[src/rtl/arbiter_2m_1s.sv]
// Two-master / one-slave Wishbone arbiter with round-robin grant held for the whole cyc envelope
// and a bus watchdog that terminates unanswered strobes with err.
module arbiter_2m_1s #(
  parameter int ADDR_WIDTH = 32,
  parameter int DATA_WIDTH = 32,
  parameter int TIMEOUT    = 255,
  parameter int TO_WIDTH   = 8
) (
  input  logic                  clk_i,
  input  logic                  rst_n_i,
  input  logic [ADDR_WIDTH-1:0] m0_addr_i,
  input  logic [DATA_WIDTH-1:0] m0_data_i,
  output logic [DATA_WIDTH-1:0] m0_data_o,
  input  logic                  m0_cyc_i,
  input  logic                  m0_stb_i,
  input  logic                  m0_we_i,
  input  logic [3:0]            m0_sel_i,
  output logic                  m0_ack_o,
  output logic                  m0_err_o,
  output logic                  m0_rty_o,
  input  logic [ADDR_WIDTH-1:0] m1_addr_i,
  input  logic [DATA_WIDTH-1:0] m1_data_i,
  output logic [DATA_WIDTH-1:0] m1_data_o,
  input  logic                  m1_cyc_i,
  input  logic                  m1_stb_i,
  input  logic                  m1_we_i,
  input  logic [3:0]            m1_sel_i,
  output logic                  m1_ack_o,
  output logic                  m1_err_o,
  output logic                  m1_rty_o,
  output logic [ADDR_WIDTH-1:0] s_addr_o,
  output logic [DATA_WIDTH-1:0] s_data_o,
  input  logic [DATA_WIDTH-1:0] s_data_i,
  output logic                  s_cyc_o,
  output logic                  s_stb_o,
  output logic                  s_we_o,
  output logic [3:0]            s_sel_o,
  input  logic                  s_ack_i,
  input  logic                  s_err_i,
  input  logic                  s_rty_i
);

  typedef enum logic [1:0] {
    IDLE   = 2'd0,
    GRANT0 = 2'd1,
    GRANT1 = 2'd2
  } state_e;

  localparam logic                WD_EN  = (TIMEOUT != 0);
  localparam logic [TO_WIDTH-1:0] WD_LIM = TO_WIDTH'(TIMEOUT);
  localparam logic [TO_WIDTH-1:0] WD_ONE = TO_WIDTH'(1);

  state_e              state_q, state_d;
  logic                last_q, last_d;
  logic [TO_WIDTH-1:0] wd_q, wd_d;
  logic                own_stb_s;
  logic                term_s;
  logic                timeout_s;

  assign term_s    = s_ack_i | s_err_i | s_rty_i;
  assign timeout_s = WD_EN && (state_q != IDLE) && (wd_q == WD_LIM);

  // Next grant, last-owner tracking and watchdog count
  always_comb begin
    state_d   = state_q;
    last_d    = last_q;
    own_stb_s = 1'b0;
    case (state_q)
      IDLE: begin
        if (m0_cyc_i && m1_cyc_i) begin
          state_d = last_q ? GRANT0 : GRANT1;
        end else if (m0_cyc_i) begin
          state_d = GRANT0;
        end else if (m1_cyc_i) begin
          state_d = GRANT1;
        end else begin
          state_d = IDLE;
        end
      end
      GRANT0: begin
        own_stb_s = m0_stb_i;
        if (!m0_cyc_i) begin
          state_d = m1_cyc_i ? GRANT1 : IDLE;
        end else begin
          state_d = GRANT0;
        end
      end
      GRANT1: begin
        own_stb_s = m1_stb_i;
        if (!m1_cyc_i) begin
          state_d = m0_cyc_i ? GRANT0 : IDLE;
        end else begin
          state_d = GRANT1;
        end
      end
      default: state_d = IDLE;
    endcase

    if ((state_d == GRANT0) && (state_q != GRANT0)) begin
      last_d = 1'b0;
    end else if ((state_d == GRANT1) && (state_q != GRANT1)) begin
      last_d = 1'b1;
    end else begin
      last_d = last_q;
    end

    // The count only survives an unchanged grant with an unanswered strobe
    if (!WD_EN || (state_q == IDLE) || (state_d != state_q) || timeout_s) begin
      wd_d = '0;
    end else if (own_stb_s && !term_s) begin
      wd_d = wd_q + WD_ONE;
    end else begin
      wd_d = '0;
    end
  end

  // Arbiter state registers
  always_ff @(posedge clk_i or negedge rst_n_i) begin
    if (!rst_n_i) begin
      state_q <= IDLE;
      last_q  <= 1'b1;
      wd_q    <= '0;
    end else begin
      state_q <= state_d;
      last_q  <= last_d;
      wd_q    <= wd_d;
    end
  end

  // Bus steering from the current owner; a watchdog hit masks the slave and forces err
  always_comb begin
    s_addr_o  = '0;
    s_data_o  = '0;
    s_sel_o   = 4'h0;
    s_we_o    = 1'b0;
    s_cyc_o   = 1'b0;
    s_stb_o   = 1'b0;
    m0_data_o = '0;
    m0_ack_o  = 1'b0;
    m0_err_o  = 1'b0;
    m0_rty_o  = 1'b0;
    m1_data_o = '0;
    m1_ack_o  = 1'b0;
    m1_err_o  = 1'b0;
    m1_rty_o  = 1'b0;
    case (state_q)
      GRANT0: begin
        s_addr_o  = m0_addr_i;
        s_data_o  = m0_data_i;
        s_sel_o   = m0_sel_i;
        s_we_o    = m0_we_i;
        s_cyc_o   = m0_cyc_i;
        s_stb_o   = m0_stb_i & ~timeout_s;
        m0_data_o = s_data_i;
        m0_ack_o  = s_ack_i & ~timeout_s;
        m0_err_o  = s_err_i | timeout_s;
        m0_rty_o  = s_rty_i & ~timeout_s;
      end
      GRANT1: begin
        s_addr_o  = m1_addr_i;
        s_data_o  = m1_data_i;
        s_sel_o   = m1_sel_i;
        s_we_o    = m1_we_i;
        s_cyc_o   = m1_cyc_i;
        s_stb_o   = m1_stb_i & ~timeout_s;
        m1_data_o = s_data_i;
        m1_ack_o  = s_ack_i & ~timeout_s;
        m1_err_o  = s_err_i | timeout_s;
        m1_rty_o  = s_rty_i & ~timeout_s;
      end
      default: begin
        s_cyc_o = 1'b0;
      end
    endcase
  end

endmodule

[config.mk]
export PLATFORM = asap7
export DESIGN_NAME = arbiter_2m_1s
export DESIGN_NICKNAME = d
export VERILOG_FILES = /design/src/rtl/arbiter_2m_1s.sv
export SDC_FILE = /design/constraint.sdc
export NUM_CORES = 1
export LEC_CHECK = 0
export BUFFER_PORTS_ARGS = -buffer_cell BUFx4_ASAP7_75t_R
export CAP_MARGIN = 20
export CELL_PAD_IN_SITES_DETAIL_PLACEMENT = 0
export CELL_PAD_IN_SITES_GLOBAL_PLACEMENT = 2
export CORE_MARGIN = 1
export CORE_UTILIZATION = 14
export CORNER = TC
export DETAILED_ROUTE_END_ITERATION = 12
export PLACE_DENSITY_LB_ADDON = 0.12
export SLEW_MARGIN = 25
export SYNTH_ARGS = -nofsm -noshare
export SYNTH_HDL_FRONTEND = slang
export SYNTH_SLANG_ARGS = --single-unit
[constraint.sdc]
# times in ps, capacitances in fF
create_clock -name clk_i -period 340 [get_ports clk_i]
set_input_delay 17 -clock clk_i [delete_from_list [all_inputs] [get_ports clk_i]]
set_output_delay 17 -clock clk_i [all_outputs]
set_load 2 [all_outputs]
# Word level (Yosys, flattened, before mapping)
# Cells that the tools add are included.
[word_totals] out_inout_bits=141 reg_bits=11 inputBits=179
[classes] n_addsub=1 muxes=26 reduce_logical=11 n_bitwise=8 n_eq_ne=8
[ops] op="32-bit one-hot mux with 2 select lines" n=2
[ops] op="32-bit 2-to-1 mux" n=2
[ops] op="8-bit 2-to-1 mux" n=2
[ops] op="2-bit 2-to-1 mux" n=5
[ops] op="1-bit 2-to-1 mux" n=9
[ops] op="8-bit by 1-bit adder with 8-bit output, second input constant" n=1
[ops] op="8-bit equality test, second input constant" n=1
[ops] op="1-bit one-hot mux with 2 select lines" n=4
[ops] op="4-bit one-hot mux with 2 select lines" n=1
[ops] op="2-bit one-hot mux with 3 select lines" n=1
[ops] op="1-bit logical AND" n=5
[ops] op="1-bit bitwise AND" n=4
[ops] op="2-bit by 1-bit equality test with 1-bit output, second input constant" n=2
[ops] op="2-bit equality test, second input constant" n=2
[ops] op="2-bit nonzero test" n=2
[ops] op="1-bit bitwise OR" n=3
[ops] op="2-bit logical NOT" n=1
[ops] op="1-bit logical OR" n=2
[ops] op="2-bit by 1-bit != test with 1-bit output, second input constant" n=1
[ops] op="2-bit != test" n=1
[ops] op="2-bit != test, second input constant" n=1
[ops] op="1-bit logical NOT" n=1
[ops] op="1-bit NOT" n=1

# Longest topological paths before layout
# Gate-level depths: netlist of run 1.
[logic_depth] word_depth=8 ltp_mapped=5

# Worst setup path after synthesis of run 1
# Ideal clock, no wire load.
[synth_path] kind="reg-to-output" from="reg wd_q[0]" to="out m0_err_o" stages_incl_launch_ff=5 setup_slack_ps=83.1 t_arrival_ps=239.9 path_cell_list="DFFASRHQNx1 -> OR4x1 -> OR5x1 -> AND2x4 -> NOR2x1"
[synth_via] elab_chain_len=4
[synth_lines] item="start: declaration" line_no="55" source="logic [TO_WIDTH-1:0] wd_q, wd_d;"
[synth_lines] item="start signal: assignment" line_no="126" source="wd_q <= wd_d;"
[synth_lines] item="8-bit equality test" line_no="61" source="assign timeout_s = WD_EN && (state_q != IDLE) && (wd_q == WD_LIM);"
[synth_lines] item="1-bit logical AND" line_no="61"
[synth_lines] item="1-bit bitwise OR" line_no="156" source="m0_err_o = s_err_i | timeout_s;"
[synth_lines] item="1-bit 2-to-1 mux" line_no="146" source="case (state_q)"
[synth_lines] item="end: declaration" line_no="19" source="output logic m0_err_o,"
# No other way between the ends.

# Final worst setup path of run 1
[layout_path] from="reg wd_q[1]" to="out m0_err_o"
# The elaborated chain is that of the path after synthesis.

==> results of run 1 <==
[worst paths after layout]
| check | end | cells past startpoint | slack (ps) |
|---|---|---|---|
| max | m0_err_o | 5 | 14 |
| max in group asynchronous | last_q | 3 | 299 |
| min in group asynchronous | wd_q[2] | 3 | 7 |
| min reg2reg | wd_q[0] | 2 | 88 |
| min | state_q[1] | 2 | 1 |
| max reg2reg | wd_q[7] | 4 | 81 |
[cells in the mapped netlist]
cell,instances,area [um^2]
OR3x1,2,0.175
INVx1,7,0.306
BUFx2,28,2.04
AND3x1,71,6.21
XOR2x2,5,0.802
AND4x2,7,0.816
NOR2x1,4,0.350
BUFx3,1,0.0875
OR5x1,1,0.117
AND4x1,1,0.102
AND2x2,5,0.437
AO21x1,5,0.437
OR4x1,2,0.204
OAI21x1,2,0.233
TIEHIx1,1,0.0437
AO222x2,1,0.175
OA21x2,4,0.408
DFFASRHQNx1,11,4.17
AND2x4,1,0.146
AO22x1,70,9.19
[state kept, by name (all words and copies together), names as in the netlist]
register / count
last_q: 1
wd_q: 8
state_q: 2
[power groups by stage]
| stage | clock network [W] | registers [W] | logic [W] |
|---|---|---|---|
| final | 0.0000306 | 0.0000293 | 0.000343 |
| after global routing | 0.0000327 | 0.0000295 | 0.000358 |
| after CTS | 0.0000315 | 0.0000293 | 0.000347 |
| after detailed placement | 0 | 0.0000309 | 0.000344 |
| after global placement | 0 | 0.0000307 | 0.000346 |
| after floorplan | 0 | 0.0000295 | 0.000161 |
[layer usage]
metal  GRT usage (%)  routed length [um]  vias to the layer above
M7                 0                   0                        -
M6                 0                   0                        0
M4              7.52                 360                      128
M5              3.10                 122                        0
M1                 -                   -                     1527
M3              14.3                 692                      404
M2              13.4                 525                     1937
[area by class of cell]
class,instances,area share (%)
Multi-Input combinational cell,181,31.9
Clock buffer,4,0.611
Timing Repair Buffer,334,54.8
Sequential cell,11,6.72
Tap cell,100,4.70
Tie cell,11,0.776
Inverter,7,0.494
[stage by stage]
stage	setup slack, ps	hold slack (ps)	utilization, %
2_1_floorplan	83.1	-9.67	-
3_3_place_gp	50.7	21.2	33.0
3_5_place_dp	47.5	21.3	33.0
4_1_cts	-0.149	0.589	33.4
5_1_grt	3.25	1.15	33.5
6_report	13.7	1.10	33.5
[repair_timing]
| action | 4_1_cts | 5_1_grt |
|---|---|---|
| setup buffers | 3 | 1 |
| gates cloned | 0 | 0 |
| endpoints found under the hold margin | 11 | 0 |
| pin swaps | 0 | 1 |
| endpoints found under the setup margin | 49 | 2 |
| hold buffers | 2 | 0 |
[cells by family (layout without fill, tap and decap cells)]
family,count (synthesis),count (layout),share of synthesized area [%]
AND/OR/NAND/NOR,94,94,32.4
AO/OA/AOI/OAI,82,82,39.5
buffers and inverters,36,345,9.21
flip-flops,11,11,15.8
XOR/XNOR,5,5,3.03
other,1,11,0.165
[cell usage in the layout (no fill, tap or decap), drive strengths merged]
cell,n
TIEHI,11
OA21,4
XOR2,5
DFFASRHQN,11
AND4,8
INV,7
NOR2,4
AO21,5
AO222,1
OR4,2
AND2,6
OR5,1
OAI21,2
BUF,338
AO22,70
OR3,2
AND3,71
[worst max-delay path: stages (launching register included)]
cell,delay [ps]
DFFASRHQNx1,72
OR4x1,58
OR5x1,61
AND2x4,30
NOR2x1,12
BUFx4,26
==> results.md, run 1 <==
- VDD IR max: slightly below 1000 uV
- Post-synthesis cell count: approximately 230
- Area Overhead vs Synth: 134%
- Crit path time final: about 330 ps
- Routability congestion estimate: 0.576
- CP max FO: 9
- N_diodes: 0
- Placed cell areas: 61.1 um^2
- Skew-Pair Late Insertion Delay: 47 ps
- Pint: around 0.00025 W
- FP Rows: 50
- Syn Area/Cell: around 0.12 um^2
- Total grt overflow: 0
- Worst setup SP type: flop
- CTS tree: done
- Clk slew on worst S/H paths: 15 ps
- Reg area: 4.17 um^2
- Num ports: 320
- Hold Path Class: in -> reg
- DR vias: ~4000
- DR WL/cell: 2.63 um
- Synthesis-stage register bit count: 11
- Actual slew at the worst max-slew pin: 91.6 ps
- Largest net degree at the start of global routing: 50
- Comb power frac: a little under nine tenths
- Status: complete, no violations
- Max-Cap Viols: 0
- RR Startpoint: wd_q[1]
- CP arrival: slightly above 300 ps
- Num CTS Buffers: 3
- Die extent in x: 15.7 um
- Max-slew violations: 0
- CTS Sinks: 11
- Overall routing resource usage: 7.74%
- Hold Path Origin: m1_cyc_i
- RSZ-0062 raised after global routing: no
- Max Clock Skew: about 1.9 ps
- Synth Warn #: 1
- TritonRoute pass-1 iters: 3
- DIE HEIGHT: around 16 um
- Worst setup EP type: output port
- PostCTS Resize Cnt: 0
- Filler instances: 938
- Final worst-path cycle share: between 90% and 100%
- PortBufs: about 320
- Clock power share: around 7.6%
- Share of cells above drive strength 1: between 60 and 70%
- Root Driver: BUFx4
- Clock buffer depth: 2
- Critical path type: reg -> out
- DRC violation total after the first TritonRoute iteration: 42
- Distinct cells, synth: 20
- Final #Nets: between 700 and 800
- Final hold viol count: 0
- Finish-stage setup viols: 0
- Hpwl dp: 1450 um
- Post-route ant nets: 0
- Sequential area share after synthesis: approximately 16%
- Final WL: 1700 um
- Net Sw Frac: 39.1%
- Mapped cell area: roughly 26 um^2
- Number of remaining DRC errors: 0
- Post-Layout Cell Count: between 600 and 700
- Total power: around 0.0004 W
- DR vias/cell: 6.17
- Area of the multi-input gates: slightly below 20 um^2
- Core Region: roughly 190 um^2
- Placed cell count: around 640
- Initial core utilization: around 14%
- Vias in the first global route: approximately 3800
- Lkg Pwr: around 64 nW
- Required time of the critical path: between 300 and 400 ps
- CTS H-tree lvls: 1
- First-pass GRT wire length: roughly 2400 um
- Design area: ~62 um^2
- FMAX: around 3.1 GHz
- Pwr Density: around 6500 nW/um^2
- P_sw: 0.000157 W
- Worst slew margin: slightly above 70%
- Setup TNS after final layout: 0 ps
- Reg power frac: 7.3%
- Setup crit start: wd_q[1]
- Die Area: roughly 250 um^2
Power figures use the tool's default switching activity.
==> run 2: changes to the inputs <==
- PLACE_DENSITY_LB_ADDON: 0.12 -> 0.1
==> run 2 against run 1 <==
The run now ends with hold timing unresolved. Sequential share of layout area is the same. Clock-buffer cell count is the same. Sequential power grew 2%. First-iteration DRC count grew 100%. Fmax shrank 0.69%. Worst hold slack lost 1.3 ps. Global-route usage grew 0.058 points. Cell count shrank 0.31%. Design area is the same. Largest power group unchanged. Register-to-register slack is essentially flat. Critical path depth is the same. Flip-flop and latch count is the same. Largest cell class unchanged. Critical endpoint is now m0_rty_o.
==> results.md, run 2 (synthesized netlist as in run 1, its figures left out) <==
- Filler instances: 916 (was 938)
- Most common cell after layout, fill and taps aside: BUFx4 (unchanged)
- CP arrival: 312 ps (was 309 ps)
- TritonRoute pass-1 iters: 3 (unchanged)
- Crit-path leading delay family: simple AND/OR/NAND/NOR gates (unchanged)
- Max-Cap Viols: 0 (unchanged)
- Overall routing resource usage: 7.79% (was 7.74%)
- Final worst-path cycle share: 96.6% (was 96.0%)
- CTS tree: done (unchanged)
- Required time of the critical path: 323 ps (about the same)
- Post-route ant nets: 0 (unchanged)
- Clk slew on worst S/H paths: 17 ps (was 15 ps)
- Die extent in x: 15.7 um (unchanged)
- DIE HEIGHT: 15.7 um (unchanged)
- DR vias/cell: 6.21 (was 6.17)
- Clock buffer depth: 2 (unchanged)
- Pwr Density: 6660 nW/um^2 (was 6500 nW/um^2)
- Final #Nets: 726 (was 728)
- Num CTS Buffers: 3 (unchanged)
- Lkg Pwr: 64.5 nW (about the same)
- Initial core utilization: 14.3% (unchanged)
- Routability congestion estimate: 0.602 (was 0.576)
- DR WL M4: 367 um (was 360 um)
- Largest register FFs: 8 (unchanged)
- VDD IR max: 1200 uV (was 979 uV)
- Worst path slowest cell: DFFASRHQNx1 (unchanged)
- First-pass GRT wire length: 2390 um (was 2360 um)
- Final core occ: 33.5% (unchanged)
- Critical path cell sequence: OR4x1 -> OR5x1 -> BUFx6f -> AND3x1 -> BUFx4 (was OR4x1 -> OR5x1 -> AND2x4 -> NOR2x1 -> BUFx4)
- Final hold viol count: 1 (was 0)
- CP max FO: 5 (was 9)
- DR WL/cell: 2.65 um (was 2.63 um)
- Total grt overflow: 0 (unchanged)
- Num ports: 320 (unchanged)
- Hpwl dp: 1430 um (was 1450 um)
- Die Area: 248 um^2 (unchanged)
- M2 wire length: 548 um (was 525 um)
- Worst setup SP type: flop (unchanged)
- Actual slew at the worst max-slew pin: 90.0 ps (was 91.6 ps)
- Crit path time final: 329 ps (was 326 ps)
- Most flops, register: wd_q (unchanged)
- Largest net degree at the start of global routing: 73 (was 50)
- Worst setup EP type: output port (unchanged)
- Status: complete, but fails checks (was complete, no violations)
- Failing checks: hold timing
- Largest regs: wd_q x8, state_q x2, last_q x1 (unchanged)
- N_diodes: 0 (unchanged)
- Root Driver: BUFx4 (unchanged)
- FMAX: 3.04 GHz (was 3.06 GHz)
- Max-slew violations: 0 (unchanged)
- Core Region: 185 um^2 (unchanged)
- Design area: 62.0 um^2 (unchanged)
- PortBufs: 319 (unchanged)
- Setup TNS after final layout: 0 ps (unchanged)
- Hold Path Class: in -> reg (unchanged)
- CTS Sinks: 11 (unchanged)
- Delay of the slowest critical-path stage: 73 ps (was 72 ps)
- PostCTS Resize Cnt: 0 (unchanged)
- CTS H-tree lvls: 1 (unchanged)
- DR vias: 4012 (was 3996)
- Worst path bufs/invs: 2 (was 1)
- Finish-stage setup viols: 0 (unchanged)
- Placed cell areas: 60.9 um^2 (was 61.1 um^2)
- Vias in the first global route: 3739 (was 3763)
- Share of cells above drive strength 1: 65.8% (was 65.9%)
- Skew-Pair Late Insertion Delay: 48 ps (was 47 ps)
- Max Clock Skew: 2.00 ps (was 1.85 ps)
- Critical path type: reg -> out (unchanged)
- FP Rows: 50 (unchanged)
- Worst slew margin: 71.9% (was 71.4%)
- DRC violation total after the first TritonRoute iteration: 86 (was 42)
- Number of remaining DRC errors: 0 (unchanged)
- Most frequent cells in the layout: BUFx4, AND3x1, AO22x1 (unchanged)
- Final WL: 1710 um (was 1700 um)
- RSZ-0062 raised after global routing: no (unchanged)
- Fin Hold WS: -0.164 ps (was 1.10 ps)
- Routed length on M3: 653 um (was 692 um)
- Area Overhead vs Synth: 134% (unchanged)
==> run 2: worst register-to-register path, stage delays in order (launching register included) <==
cell and delay [ps]:
DFFASRHQNx1 73, OR4x1 58, OR4x1 46, XOR2x2 35, AND4x1 30
==> run 2: metrics by stage <==
stage | instances | worst slack, ps | power [W]
global placement | 635 | 49.2 | 0.000375
finish | 646 | 11.4 | 0.000413
floorplan | 239 | 83.1 | 0.000190
detailed placement | 635 | 45.3 | 0.000373
CTS | 644 | 6.63 | 0.000416
global route | 646 | 0.926 | 0.000430
==> run 2: path summary, 6_finish.rpt <==
path / to / cells after the start / startpoint / slack [ps]
max: m0_rty_o / 5 / wd_q[1] / 11
min reg2reg: wd_q[0] / 2 / wd_q[0] / 87
min in group asynchronous: wd_q[3] / 3 / rst_n_i / 6
min: wd_q[7] / 3 / s_err_i / -0.2
max reg2reg: wd_q[7] / 4 / wd_q[1] / 82
max in group asynchronous: last_q / 3 / rst_n_i / 300
==> run 2: area by class of cell <==
cell class	instances	area, um^2	share of cell area, %
multi-input cells	181	19.8	31.9
well taps	100	2.92	4.70
tie cells	11	0.481	0.776
flip-flops and latches	11	4.17	6.72
inverters	7	0.306	0.494
clock buffers	4	0.510	0.823
repair buffers	332	33.8	54.5
==> run 2: timing repair <==
item	4_1_cts	5_1_grt
endpoints found under the setup margin	2	68
setup buffers	2	2
pin swaps	1	0
hold buffers	3	0
hold endpoints to repair	12	0
gates cloned	0	0
==> run 2: where the power goes <==
group	switching [W]	leakage [nW]	internal [W]	total, W
logic	0.000143	62.2	0.000198	0.000341
registers	0.00000290	1.64	0.0000270	0.0000299
clock network	0.0000138	0.665	0.0000281	0.0000419
==> run 2: per-layer routing <==
metal / share of wire, % / global-route usage (%)
M2: 32 / 14.3
M4: 21 / 7.71
M6: 0 / 0
M7: 0 / 0
M3: 38 / 13.3
M5: 8.2 / 3.60
==> run 3: changes to the inputs <==
==> constraint.sdc (replaced) <==
# times in ps, capacitances in fF
create_clock -name clk_i -period 340 [get_ports clk_i]
set_input_delay 34 -clock clk_i [delete_from_list [all_inputs] [get_ports clk_i]]
set_output_delay 34 -clock clk_i [all_outputs]
set_load 2 [all_outputs]
==> run 3 against run 2 <==
The flow now finishes without violations. Die area unchanged. Via count is 1.2% lower. Clock-buffer cell count unchanged. Fmax hardly changed. Combinational power about the same. Global-route usage is essentially flat.
==> results.md, run 3 (synthesized netlist as in run 1, its figures left out) <==
- Status: complete, no violations (was complete, but fails checks)
- DR WL/cell: 2.63 um (was 2.65 um)
- Critical path type: reg -> out (unchanged)
- Fin worst setup slack: 11.2 ps (was 11.4 ps)
- Overall routing resource usage: 7.77% (was 7.79%)
- Skew-Pair Late Insertion Delay: 48 ps (about the same)
- Number of remaining DRC errors: 0 (unchanged)
- Most flops, register: wd_q (unchanged)
- Hold Path Class: in -> async (was in -> reg)
- Lkg Pwr: 65.2 nW (was 64.5 nW)
- Worst path slowest cell: DFFASRHQNx1 (unchanged)
- Die extent in x: 15.7 um (unchanged)
- RSZ-0062 raised after global routing: no (unchanged)
- Final WL: 1700 um (was 1710 um)
- Setup slack, reg-to-reg: 64 ps (was 82 ps)
- Routability congestion estimate: 0.570 (was 0.602)
- CTS H-tree lvls: 1 (unchanged)
- DR vias: 3964 (was 4012)
- Post-route ant nets: 0 (unchanged)
- FMAX: 3.04 GHz (about the same)
- Final worst-path cycle share: 96.7% (was 96.6%)
- Clock buffer depth: 2 (unchanged)
- DR vias/cell: 6.12 (was 6.21)
- Most common cell after layout, fill and taps aside: BUFx4 (unchanged)
- Max-Cap Viols: 0 (unchanged)
- Final #Nets: 728 (was 726)
- CP max FO: 71 (was 5)
- Actual slew at the worst max-slew pin: 92.1 ps (was 90.0 ps)
- Worst path bufs/invs: 3 (was 2)
- Root Driver: BUFx4 (unchanged)
- PortBufs: 319 (unchanged)
- Clk slew on worst S/H paths: 16 ps (was 17 ps)
- Setup TNS after final layout: 0 ps (unchanged)
- TritonRoute pass-1 iters: 2 (was 3)
- Die Area: 248 um^2 (unchanged)
- DIE HEIGHT: 15.7 um (unchanged)
- Initial core utilization: 14.3% (unchanged)
- Final hold viol count: 0 (was 1)
- Max Clock Skew: 2.24 ps (was 2.00 ps)
- Worst slew margin: 71.2% (was 71.9%)
- Post-Layout Cell Count: 648 (was 646)
- Finish-stage setup viols: 0 (unchanged)
- Fin Hold WS: 2.60 ps (was -0.164 ps)
- Total grt overflow: 0 (unchanged)
- Required time of the critical path: 306 ps (was 323 ps)
- Final core occ: 33.6% (was 33.5%)
- CTS tree: done (unchanged)
- Crit path time final: 329 ps (about the same)
- Vias in the first global route: 3741 (was 3739)
- Most frequent cells in the layout: BUFx4, AND3x1, AO22x1 (unchanged)
- Hpwl dp: 1420 um (was 1430 um)
- Largest register FFs: 8 (unchanged)
- N_diodes: 0 (unchanged)
- VDD IR max: 1140 uV (was 1200 uV)
- Placed cell count: 637 (was 635)
- Core Region: 185 um^2 (unchanged)
- Pre-CTS setup slack: 30.4 ps (was 45.3 ps)
- CP arrival: 295 ps (was 312 ps)
- Share of cells above drive strength 1: 65.9% (was 65.8%)
- Num CTS Buffers: 3 (unchanged)
- DRC violation total after the first TritonRoute iteration: 51 (was 86)
- Worst setup SP type: flop (unchanged)
- First-pass GRT wire length: 2380 um (was 2390 um)
- Worst setup EP type: output port (unchanged)
- Num ports: 320 (unchanged)
- Filler instances: 943 (was 916)
- Critical path cell sequence: BUFx3 -> AND2x2 -> BUFx6f -> AO22x1 -> BUFx4 (was OR4x1 -> OR5x1 -> BUFx6f -> AND3x1 -> BUFx4)
- CTS Sinks: 11 (unchanged)
- Area Overhead vs Synth: 135% (was 134%)
- FP Rows: 50 (unchanged)
- Largest net degree at the start of global routing: 72 (was 73)
- Crit-path leading delay family: buffers and inverters (was simple AND/OR/NAND/NOR gates)
- Largest regs: wd_q x8, state_q x2, last_q x1 (unchanged)
- Pwr Density: 6490 nW/um^2 (was 6660 nW/um^2)
- Max-slew violations: 0 (unchanged)
- Delay of the slowest critical-path stage: 73 ps (about the same)
==> run 3: metal layers <==
layer	track usage (%)	part of all wire (%)	wire, um
M2	15.3	35	592
M3	13.6	39	661
M4	6.24	19	315
M5	3.40	7.8	132
M6	0	0	0
M7	0	0	0
==> run 3: area by class of cell <==
| cell class | count | area [um^2] | area share, % |
|---|---|---|---|
| inverter | 7 | 0.306 | 0.492 |
| sequential | 11 | 4.17 | 6.70 |
| timing repair buffer | 334 | 34.1 | 54.9 |
| tie | 11 | 0.481 | 0.774 |
| multi-input combinational | 181 | 19.8 | 31.8 |
| tap | 100 | 2.92 | 4.69 |
| clock buffer | 4 | 0.379 | 0.609 |
==> run 3: power by group <==
part,internal (W),switching [W],total [W]
registers,0.0000270,0.00000302,0.0000300
clock network,0.0000187,0.0000126,0.0000313
logic,0.000200,0.000142,0.000342
total,0.000246,0.000158,0.000403
==> run 3: worst paths after layout <==
| check | from | end | cells after the start |
|---|---|---|---|
| min in group clk_i | m1_cyc_i | state_q[1] | 2 |
| worst min-delay path | rst_n_i | wd_q[3] | 2 |
| worst max register to register | state_q[0] | wd_q[0] | 5 |
| worst min register to register | wd_q[0] | wd_q[0] | 2 |
| worst max-delay path | state_q[0] | s_data_o[5] | 5 |
| max in group asynchronous | rst_n_i | last_q | 2 |
==> run 3: repair_timing <==
| action | in CTS | in global routing |
|---|---|---|
| gates resized for setup | 0 | 1 |
| hold buffers | 1 | 0 |
| pin swaps | 2 | 0 |
| endpoints found under the hold margin | 11 | 0 |
| setup buffers | 4 | 2 |
| endpoints found under the setup margin | 7 | 72 |
| cloned | 0 | 0 |
==> run 3: metrics by stage <==
step	power, W	area (um^2)
floorplan	0.000190	26.9
global placement	0.000377	61.1
detailed placement	0.000374	61.1
CTS	0.000406	62.0
global route	0.000422	62.2
finish	0.000403	62.2
==> run 3: worst reg2reg max path, stage delays in order, from the launching register on <==
cell and delay (ps):
DFFASRHQNx1 73, INVx1 20, BUFx3 49, AND3x1 41, OA21x2 35, AND4x2 39
